--- src/rtl/mem_arbiter.sv ---
// Round-robin arbiter that merges the instruction-fetch and data ports onto one
// memory request interface, with one pending slot per port and a response watchdog.
module mem_arbiter #(
   parameter int TIMEOUT = 1024
) (
   input  logic        clock,
   input  logic        reset,
   input  logic        imemory_valid,
   input  logic [31:0] imemory_addr,
   output logic [31:0] imemory_rdata,
   output logic        imemory_error,
   output logic        imemory_ready,
   input  logic        dmemory_valid,
   input  logic [31:0] dmemory_addr,
   input  logic [31:0] dmemory_wdata,
   input  logic [3:0]  dmemory_wstrb,
   output logic [31:0] dmemory_rdata,
   output logic        dmemory_error,
   output logic        dmemory_ready,
   output logic        memory_valid,
   output logic        memory_instr,
   output logic [31:0] memory_addr,
   output logic [31:0] memory_wdata,
   output logic [3:0]  memory_wstrb,
   input  logic [31:0] memory_rdata,
   input  logic        memory_error,
   input  logic        memory_ready
);

   localparam int CW = (TIMEOUT > 1) ? $clog2(TIMEOUT) : 1;
   localparam logic [CW-1:0] TO_LAST = CW'((TIMEOUT > 0) ? TIMEOUT - 1 : 0);
   localparam logic GRANT_I = 1'b1;
   localparam logic GRANT_D = 1'b0;

   typedef enum logic [0:0] {ST_IDLE = 1'b0, ST_BUSY = 1'b1} state_t;

   state_t          state_r;
   logic            owner_i_r;
   logic            last_grant_r;
   logic [CW-1:0]   cnt_r;
   logic            ipend_r;
   logic [31:0]     iaddr_r;
   logic            dpend_r;
   logic [31:0]     daddr_r;
   logic [31:0]     dwdata_r;
   logic [3:0]      dwstrb_r;

   logic            timeout_s;
   logic            done_s;
   logic            i_take_s;
   logic            d_take_s;
   logic            grant_i_s;
   logic            grant_d_s;

   // Transaction completion, request acceptance and round-robin grant decision
   always_comb begin
      logic i_cand_v;
      logic d_cand_v;
      logic can_grant_v;
      timeout_s = 1'b0;
      done_s    = 1'b0;
      i_take_s  = 1'b0;
      d_take_s  = 1'b0;
      grant_i_s = 1'b0;
      grant_d_s = 1'b0;
      if (TIMEOUT > 0) begin
         timeout_s = (cnt_r == TO_LAST);
      end else begin
         timeout_s = 1'b0;
      end
      done_s = (state_r == ST_BUSY) && (memory_ready || timeout_s);
      // A port's slot frees up in the very cycle its response is delivered
      i_take_s = imemory_valid && !ipend_r &&
                 !((state_r == ST_BUSY) && owner_i_r && !done_s);
      d_take_s = dmemory_valid && !dpend_r &&
                 !((state_r == ST_BUSY) && !owner_i_r && !done_s);
      i_cand_v    = ipend_r || i_take_s;
      d_cand_v    = dpend_r || d_take_s;
      can_grant_v = (state_r == ST_IDLE) || done_s;
      if (can_grant_v && i_cand_v && d_cand_v) begin
         if (last_grant_r == GRANT_I) begin
            grant_d_s = 1'b1;
         end else begin
            grant_i_s = 1'b1;
         end
      end else if (can_grant_v && i_cand_v) begin
         grant_i_s = 1'b1;
      end else if (can_grant_v && d_cand_v) begin
         grant_d_s = 1'b1;
      end else begin
         grant_i_s = 1'b0;
         grant_d_s = 1'b0;
      end
   end

   // Arbiter state, ownership, round-robin pointer and watchdog counter
   always_ff @(posedge clock or negedge reset) begin
      if (!reset) begin
         state_r      <= ST_IDLE;
         owner_i_r    <= 1'b0;
         last_grant_r <= GRANT_I;
         cnt_r        <= '0;
      end else if (grant_i_s || grant_d_s) begin
         state_r      <= ST_BUSY;
         owner_i_r    <= grant_i_s;
         last_grant_r <= grant_i_s ? GRANT_I : GRANT_D;
         cnt_r        <= '0;
      end else if (done_s) begin
         state_r <= ST_IDLE;
      end else if (state_r == ST_BUSY) begin
         cnt_r <= cnt_r + CW'(1);
      end
   end

   // Instruction pending slot
   always_ff @(posedge clock or negedge reset) begin
      if (!reset) begin
         ipend_r <= 1'b0;
         iaddr_r <= 32'h0000_0000;
      end else if (grant_i_s) begin
         ipend_r <= 1'b0;
      end else if (i_take_s) begin
         ipend_r <= 1'b1;
         iaddr_r <= imemory_addr;
      end
   end

   // Data pending slot
   always_ff @(posedge clock or negedge reset) begin
      if (!reset) begin
         dpend_r  <= 1'b0;
         daddr_r  <= 32'h0000_0000;
         dwdata_r <= 32'h0000_0000;
         dwstrb_r <= 4'h0;
      end else if (grant_d_s) begin
         dpend_r <= 1'b0;
      end else if (d_take_s) begin
         dpend_r  <= 1'b1;
         daddr_r  <= dmemory_addr;
         dwdata_r <= dmemory_wdata;
         dwstrb_r <= dmemory_wstrb;
      end
   end

   // Downstream request registers; a request captured this cycle bypasses its slot
   always_ff @(posedge clock or negedge reset) begin
      if (!reset) begin
         memory_valid <= 1'b0;
         memory_instr <= 1'b0;
         memory_addr  <= 32'h0000_0000;
         memory_wdata <= 32'h0000_0000;
         memory_wstrb <= 4'h0;
      end else if (grant_i_s) begin
         memory_valid <= 1'b1;
         memory_instr <= 1'b1;
         memory_addr  <= ipend_r ? iaddr_r : imemory_addr;
         memory_wdata <= 32'h0000_0000;
         memory_wstrb <= 4'h0;
      end else if (grant_d_s) begin
         memory_valid <= 1'b1;
         memory_instr <= 1'b0;
         memory_addr  <= dpend_r ? daddr_r : dmemory_addr;
         memory_wdata <= dpend_r ? dwdata_r : dmemory_wdata;
         memory_wstrb <= dpend_r ? dwstrb_r : dmemory_wstrb;
      end else begin
         memory_valid <= 1'b0;
      end
   end

   // Response routing to the owning port; a watchdog expiry reports error with zero data
   always_comb begin
      logic [31:0] rdata_v;
      logic        error_v;
      imemory_ready = 1'b0;
      imemory_rdata = 32'h0000_0000;
      imemory_error = 1'b0;
      dmemory_ready = 1'b0;
      dmemory_rdata = 32'h0000_0000;
      dmemory_error = 1'b0;
      if (memory_ready) begin
         rdata_v = memory_rdata;
         error_v = memory_error;
      end else begin
         rdata_v = 32'h0000_0000;
         error_v = 1'b1;
      end
      if (done_s && owner_i_r) begin
         imemory_ready = 1'b1;
         imemory_rdata = rdata_v;
         imemory_error = error_v;
      end else if (done_s) begin
         dmemory_ready = 1'b1;
         dmemory_rdata = rdata_v;
         dmemory_error = error_v;
      end else begin
         imemory_ready = 1'b0;
         dmemory_ready = 1'b0;
      end
   end

endmodule

--- config.mk ---
export PLATFORM = asap7
export DESIGN_NAME = mem_arbiter
export DESIGN_NICKNAME = d
export VERILOG_FILES = /design/src/rtl/mem_arbiter.sv
export SDC_FILE = /design/constraint.sdc
export NUM_CORES = 1
export LEC_CHECK = 0
export ABC_AREA = 1
export BUFFER_PORTS_ARGS = -buffer_cell BUFx4_ASAP7_75t_R
export CAP_MARGIN = 20
export CORE_MARGIN = 1
export CORE_UTILIZATION = 35
export CORNER = TC
export DETAILED_ROUTE_END_ITERATION = 16
export GPL_TIMING_DRIVEN = 0
export MAX_ROUTING_LAYER = M5
export PLACE_DENSITY = 0.56
export SYNTH_ARGS = -nofsm -noshare
export SYNTH_HDL_FRONTEND = slang
export SYNTH_SLANG_ARGS = --single-unit
--- constraint.sdc ---
# times in ps, capacitances in fF
create_clock -name clock -period 370 [get_ports clock]
set_clock_uncertainty 5 [all_clocks]
set_input_delay 55.5 -clock clock [delete_from_list [all_inputs] [get_ports clock]]
set_output_delay 55.5 -clock clock [all_outputs]
set_load 1 [all_outputs]
==> Flow_metrics.wiki, run 1 <==
{| class="wikitable"
! Metric !! Value
|-
| Status || finished with violations
|-
| Critical path data arrival time || 354 ps
|-
| Number of cells on the worst hold path || 4
|-
| M2 wire length || 1897 um
|-
| Via count of the first global-routing pass || 12290
|-
| CTS tree || done
|-
| Hold-critical path endpoint || dpend_r$_DFFE_PN0P_
|-
| Launch instance of the worst min-delay path || dmemory_valid
|-
| Antenna Cells || 0
|-
| Unique masters post-synth || 24
|-
| WP data required || 310 ps
|-
| Total power consumption of the routed design || 4.150 mW
|-
| Number of failing setup endpoints in the final timing report || between 200 and 250
|-
| RSZ-0062 raised after global routing || yes
|-
| Minimum clock period after layout || 414.6 ps
|-
| Netlist area before placement || ~160 um2
|-
| End of the worst register-to-register path || memory_addr[27]$_DFFE_PN0P_
|-
| Count of endpoints failing hold in the final timing report || 0
|-
| Type of the most critical hold path || input port to flop
|-
| Total clock sinks || about 180
|-
| Worst reg2reg path depth || 16
|-
| Register clock-pin slew on the reported worst setup and hold paths || between 15 and 20 ps
|-
| Routed M3 length || ~2300 um
|-
| NetSw || 1.692 mW
|-
| Horizontal die dimension || 23.16 um
|-
| Crit Path Max Fanout || 6
|-
| Critical Path End Type || output pin
|-
| Internal Power || 2.457 mW
|-
| Overall die height || between 20 and 25 um
|-
| Synth Area per Inst || 0.1321 um2
|-
| Area growth from synthesis to layout || 58.10%
|-
| DRT Wirelength || 4787 um
|-
| Synth top area share || 44.51%
|-
| Minimum hold slack || about 17 ps
|-
| Core area || 444.7 um2
|-
| First-pass GRT wire length || roughly 6900 um
|-
| Detailed-placement wirelength estimate || 3263 um
|-
| Failing checks || setup timing
|-
| Max rail drop VDD || ~5.2 mV
|-
| Maximum clock frequency || 2.412 GHz
|-
| Top sig layer || M5
|-
| Maximum clock path buffer count || 2
|-
| Headroom to the max-slew limit || 39.64%
|-
| Combinational Power Share || 60.5%
|-
| Worst-Margin Slew || 193.2 ps
|-
| Cell leakage power || ~210 nW
|-
| Post-route DRC violation count || 0
|-
| Sequential Power Share || between 20 and 30%
|-
| 1st-iter DRT viols || 194
|-
| Clock latency on the worst-skew pair || 93 ps
|-
| Cell taking the most area after synthesis || DFFASRHQNx1_ASAP7_75t_R
|-
| Sequential-to-total area share from yosys stat || 44.51%
|-
| Top-Level Pins || around 280
|-
| Crit path launch type || flop
|-
| Number of nets in the final layout || 2099
|-
| Count of nets left with antenna violations after detail routing || 0
|-
| Fin crit share || 112.0%
|-
| Die footprint || 536.3 um2
|-
| Top flip-flop cell by instance count after synthesis || DFFASRHQNx1_ASAP7_75t_R
|-
| Post-synthesis sequential element count || 184
|-
| Overall via count from detail_route || ~14000
|-
| Switching portion of total power || 40.78%
|-
| Clock power frac || 11.7%
|-
| Reg-to-reg slack, setup || -30 ps
|-
| CTS buffer count || 17
|-
| Placement Cell Area || 198.2 um2
|-
| Count leader, synth || NOR2x1_ASAP7_75t_R
|-
| Total iterations of the first detailed-routing run || 4
|-
| P per Cell Area || 16750 nW/um2
|-
| Path type of the worst setup path || flop to output pin
|-
| Commonest cells post-synth || NOR2x1_ASAP7_75t_R, DFFASRHQNx1_ASAP7_75t_R, AO21x1_ASAP7_75t_R
|-
| Total routing usage reported by global routing || approximately 14%
|-
| Warnings, synthesis || 1
|-
| Setup TNS || -5965 ps
|-
| Count of input and output buffers || 275
|-
| Routability-driven placement congestion ratio || 0.6027
|-
| Final worst-path setup slack || -44.58 ps
|-
| Launch point of the worst reg-to-reg path || cnt_r[0]$_DFFE_PN0P_
|-
| Cell area after layout || 247.8 um2
|-
| Number of levels in the clock H-tree || 4
|-
| Count of maximum capacitance violations || 0
|-
| Buffer cell driving the clock tree root || BUFx4_ASAP7_75t_R
|-
| DR WL M4 || 421 um
|-
| Post-route core utilization || a little under three fifths
|-
| Row count || slightly below 80
|-
| Pins over their slew limit || 0
|-
| Number of vias per cell || 6.368
|-
| Top post-synthesis cells by area || DFFASRHQNx1_ASAP7_75t_R, NOR2x1_ASAP7_75t_R, AO21x1_ASAP7_75t_R
|-
| Average detailed-routed wire length per instance || 2.247 um
|-
| Residual overflow from global routing || 0
|-
| Fraction of registers with async set/reset || 100.0%
|-
| Maximum number of pins on one net before global-route repair || 75
|-
| Effective utilization at floorplan || 35.24%
|-
| Post-Syn Instances || 1186
|-
| Share of cells above drive strength 1 || ~43%
|}
[worst max-delay path, cell delays in order (launching register included)]
cell	delay, ps
DFFASRHQNx1_ASAP7_75t_R	71
NOR2x2_ASAP7_75t_R	22
NAND2x2_ASAP7_75t_R	14
NOR2x2_ASAP7_75t_R	13
AND2x4_ASAP7_75t_R	21
OA211x2_ASAP7_75t_R	44
BUFx6f_ASAP7_75t_R	27
AND3x1_ASAP7_75t_R	27
BUFx4f_ASAP7_75t_R	19
[timing repair]
action | in CTS | in global routing
hold buffers | 181 | 23
gates cloned | 17 | 27
pin swaps | 17 | 25
hold endpoints to repair | 138 | 26
gates resized for setup | 183 | 291
setup endpoints to repair | 210 | 247
setup buffers | 27 | 33
[power groups by stage]
stage / clock network (mW) / registers [mW] / logic [mW]
3_3_place_gp: 0 / 1.14 / 1.90
6_report: 0.484 / 1.15 / 2.51
3_5_place_dp: 0 / 1.14 / 1.91
5_1_grt: 0.512 / 1.17 / 2.62
4_1_cts: 0.492 / 1.13 / 2.13
2_1_floorplan: 0 / 1.12 / 1.44
[layer usage]
metal  GRT usage [%]  vias up
M1                 -     5132
M2             24.74     7537
M3             19.80      746
M4             4.032      148
M5             2.829        0
M6                 -        0
M7                 -        -
[logic make-up after synthesis]
| logic type | after synthesis | share of synthesized area (%) |
|---|---|---|
| compound gates | 322 | 20.73 |
| simple gates | 473 | 26.72 |
| other cells | 1 | 0.02791 |
| flops | 184 | 44.51 |
| buf+inv | 206 | 8.011 |
[through the flow]
step / worst slack (ps) / instances
6_report: -44.58 / 2130
3_5_place_dp: -25.51 / 1802
4_1_cts: -56.63 / 2056
2_1_floorplan: 23.65 / 1369
5_1_grt: -63.98 / 2130
3_3_place_gp: -26.44 / 1800
[placed cells by master, fill, tap and decap left out, drive strengths merged]
cell and count:
AOI211 1, OAI21 103, AND2 8, OA21 6
OR2 1, AOI21 37, BUF 681, NAND2 113
OA211 4, NOR2 279, TIEHI 184, AO21 173
NAND3 1, DFFASRHQN 184, AND3 71, NOR3 1
INV 127
[area by class of cell]
cell class,count,area [um2]
tie,184,8.048
clock inverter,9,0.7582
timing repair buffer,577,60.10
clock buffer,23,4.374
sequential,184,69.75
tap,156,4.549
multi-input combinational,798,82.27
inverter,118,5.263
fill,2374,196.9
buffer,81,12.64
[how the worst max path moves through the flow]
| stage | start | depth (start not counted) | endpoint | slack, ps |
|---|---|---|---|---|
| global route | cnt_r[1]$_DFFE_PN0P_ | 8 | dmemory_rdata[12] | -64 |
| global placement | cnt_r[0]$_DFFE_PN0P_ | 12 | memory_addr[1]$_DFFE_PN0P_ | -26 |
| finish | cnt_r[1]$_DFFE_PN0P_ | 8 | dmemory_rdata[6] | -45 |
| floorplan | cnt_r[0]$_DFFE_PN0P_ | 12 | memory_wdata[20]$_DFFE_PN0P_ | 24 |
| detailed placement | cnt_r[0]$_DFFE_PN0P_ | 12 | memory_addr[8]$_DFFE_PN0P_ | -26 |
| CTS | cnt_r[0]$_DFFE_PN0P_ | 8 | dmemory_rdata[12] | -57 |
[registers in the layout, indices dropped and copies added (netlist names)]
name and flops:
daddr_r 32, dwdata_r 32, iaddr_r 32, memory_addr 32, memory_wdata 32, cnt_r 10, dwstrb_r 4, memory_wstrb 4
dpend_r 1, ipend_r 1, last_grant_r 1, memory_valid 1, owner_i_r 1, state_r 1
Power figures use the tool's default switching activity.
==> run 2: changes to the inputs <==
--- a/config.mk
+++ b/config.mk
@@ -13,8 +13,8 @@
 export CORNER = TC
 export DETAILED_ROUTE_END_ITERATION = 16
 export GPL_TIMING_DRIVEN = 0
-export MAX_ROUTING_LAYER = M5
 export PLACE_DENSITY = 0.56
+export SLEW_MARGIN = 20
 export SYNTH_ARGS = -nofsm -noshare
 export SYNTH_HDL_FRONTEND = slang
 export SYNTH_SLANG_ARGS = --single-unit
==> constraint.sdc (replaced) <==
# times in ps, capacitances in fF
create_clock -name clock -period 370 [get_ports clock]
set_clock_uncertainty 5 [all_clocks]
set_input_delay 74 -clock clock [delete_from_list [all_inputs] [get_ports clock]]
set_output_delay 74 -clock clock [all_outputs]
set_load 1 [all_outputs]
==> run 2 against run 1 <==
  * The run still ends with setup timing unresolved
  * Highest routed layer unchanged
  * Clock power decreased by 1%
  * Critical endpoint is now dmemory_rdata[12]
  * Register-to-register slack got worse by 5 ps
  * Final cell count decreased by 7.8%
  * Routed wire length decreased by 2.5%
==> Flow_metrics.wiki, run 2 (synthesized netlist as in run 1, its figures left out) <==
{| class="wikitable"
! Metric !! Value
|-
| Status || finished with violations
|-
| Failing checks || setup timing
|-
| Post-route DRC violation count || 0
|-
| Total routing usage reported by global routing || 10.00%
|-
| Final worst-path setup slack || -59.89 ps
|-
| Top library cells by usage in the layout, fill and taps aside || NOR2x1_ASAP7_75t_R, BUFx4_ASAP7_75t_R, DFFASRHQNx1_ASAP7_75t_R, TIEHIx1_ASAP7_75t_R, AO21x1_ASAP7_75t_R
|-
| Detailed-placement wirelength estimate || 3263 um
|-
| Worst reg2reg path depth || 15
|-
| Routability-driven placement congestion ratio || approximately 0.55
|-
| Number of levels in the clock H-tree || 4
|-
| 1st-iter DRT viols || 264
|-
| RSZ-0062 raised after global routing || yes
|-
| Path type of the worst setup path || flop to output pin
|-
| Count of nets left with antenna violations after detail routing || 0
|-
| Number of nets in the final layout || 1933
|-
| Total clock sinks || 184
|-
| Top-Level Pins || 276
|-
| Antenna Cells || 0
|-
| Routed M3 length || 2253 um
|-
| Row count || 78
|-
| Share of cells above drive strength 1 || 35.73%
|-
| M2 wire length || between 1500 and 2000 um
|-
| Post-route core utilization || roughly 53%
|-
| Register clock-pin slew on the reported worst setup and hold paths || about 17 ps
|-
| Top sig layer || M5
|-
| Total power consumption of the routed design || 4.165 mW
|-
| Worst-Margin Slew || around 190 ps
|-
| DRT Wirelength || 4668 um
|-
| Pins over their slew limit || 0
|-
| Overall via count from detail_route || roughly 13000
|-
| Residual overflow from global routing || 0
|-
| Buffer cell driving the clock tree root || BUFx4_ASAP7_75t_R
|-
| Max rail drop VDD || ~5.7 mV
|-
| CTS tree || done
|-
| Crit Path Max Fanout || 5
|-
| Count of endpoints failing hold in the final timing report || 0
|-
| Clock latency on the worst-skew pair || 89 ps
|-
| Count of input and output buffers || 275
|-
| Fillers || between 2000 and 2500
|-
| Maximum clock path buffer count || 2
|-
| Critical Path End Type || output pin
|-
| Number of standard cells in the layout, taps in and fillers out || 1964
|-
| Horizontal die dimension || 23.16 um
|-
| Total iterations of the first detailed-routing run || 3
|-
| Post-Place Cells || 1802
|-
| Maximum clock frequency || 2.326 GHz
|-
| Via count of the first global-routing pass || 11300
|-
| Commonest non-fill, non-tap cell in the layout || NOR2x1_ASAP7_75t_R
|-
| Maximum number of pins on one net before global-route repair || 76
|-
| Number of vias per cell || 6.518
|-
| First-pass GRT wire length || 6615 um
|-
| CTS buffer count || 17
|-
| Effective utilization at floorplan || 35.24%
|-
| Cell leakage power || about 200 nW
|-
| Fin crit share || 116.2%
|-
| Number of cells on the worst hold path || 2
|-
| Crit path launch type || flop
|-
| P per Cell Area || 17690 nW/um2
|-
| Overall die height || 23.16 um
|-
| Headroom to the max-slew limit || 41.83%
|-
| Core area || 444.7 um2
|-
| Count of maximum capacitance violations || 0
|-
| Die footprint || around 540 um2
|-
| Number of failing setup endpoints in the final timing report || 246
|-
| Minimum clock period after layout || 429.9 ps
|-
| Area growth from synthesis to layout || 50.28%
|-
| Average detailed-routed wire length per instance || 2.377 um
|-
| Critical path data arrival time || approximately 350 ps
|-
| Type of the most critical hold path || input port to flop
|-
| WP data required || 291 ps
|-
| DR WL M4 || 424 um
|}
## run 2: cell count changes in the layout (fill, tap and decap cells not counted), moves of 2 or more
cell,delta
INVx3_ASAP7_75t_R,+2
BUFx3_ASAP7_75t_R,+2
BUFx12f_ASAP7_75t_R,+8
INVx4_ASAP7_75t_R,-2
NOR2x1_ASAP7_75t_R,+36
BUFx2_ASAP7_75t_R,-177
BUFx6f_ASAP7_75t_R,+3
BUFx4f_ASAP7_75t_R,-2
NOR2x2_ASAP7_75t_R,-35
## run 2: worst paths after layout
kind	startpoint	slack, ps	to
max	cnt_r[0]$_DFFE_PN0P_	-60	dmemory_rdata[12]
min	dmemory_wdata[12]	8	dwdata_r[12]$_DFFE_PN0P_
max reg2reg	cnt_r[0]$_DFFE_PN0P_	-34	memory_wdata[21]$_DFFE_PN0P_
min reg2reg	cnt_r[9]$_DFFE_PN0P_	55	cnt_r[9]$_DFFE_PN0P_
max in group asynchronous	reset	239	dwdata_r[20]$_DFFE_PN0P_
min in group asynchronous	reset	13	iaddr_r[31]$_DFFE_PN0P_
## run 2: area by class of cell
| type | count | area, um2 | share of cell area, % |
|---|---|---|---|
| flip-flops and latches | 184 | 69.75 | 29.62 |
| clock buffers | 23 | 4.301 | 1.826 |
| inverters | 118 | 5.293 | 2.247 |
| tie cells | 184 | 8.048 | 3.418 |
| well taps | 156 | 4.549 | 1.932 |
| clock inverters | 9 | 0.7582 | 0.3219 |
| plain buffers | 78 | 12.66 | 5.374 |
| multi-input cells | 798 | 80.38 | 34.13 |
| repair buffers | 414 | 49.76 | 21.13 |
## run 2: per-layer routing
metal  up-vias  track usage [%]
M2        7152            23.71
M5           0            2.807
M6           0                0
M3         712            19.28
M7           -                0
M4         139            3.372
M1        4799                -
## run 2: stage by stage
step	instance area, um2	setup TNS, ps	hold slack [ps]	setup slack [ps]
2_1_floorplan	164.7	0	42.33	23.65
3_3_place_gp	197.3	-1858	55.39	-26.30
3_5_place_dp	198.3	-1887	55.73	-26.97
4_1_cts	216.9	-5476	1.135	-72.67
5_1_grt	235.5	-11523	-0.02195	-80.44
6_report	235.5	-8207	7.854	-59.89
## run 2: timing repair
action | CTS | global route
hold buffers | 3 | 22
cloned | 24 | 24
pin swaps | 18 | 91
setup buffers | 30 | 46
setup endpoints to repair | 210 | 250
endpoints found under the hold margin | 37 | 22
resized for setup | 247 | 223
## run 2: critical path: stages (launching register included)
cell	delay (ps)
DFFASRHQNx1_ASAP7_75t_R	68
NOR2x2_ASAP7_75t_R	23
NAND2x2_ASAP7_75t_R	18
NOR2x2_ASAP7_75t_R	13
AND2x4_ASAP7_75t_R	21
OA211x2_ASAP7_75t_R	39
BUFx6f_ASAP7_75t_R	24
BUFx6f_ASAP7_75t_R	18
AND3x1_ASAP7_75t_R	17
BUFx4f_ASAP7_75t_R	19
## run 2: report_power, final
group | switching [mW] | internal [mW]
clock network | 0.229 | 0.248
registers | 0.178 | 0.958
logic | 1.27 | 1.28
total | 1.68 | 2.49
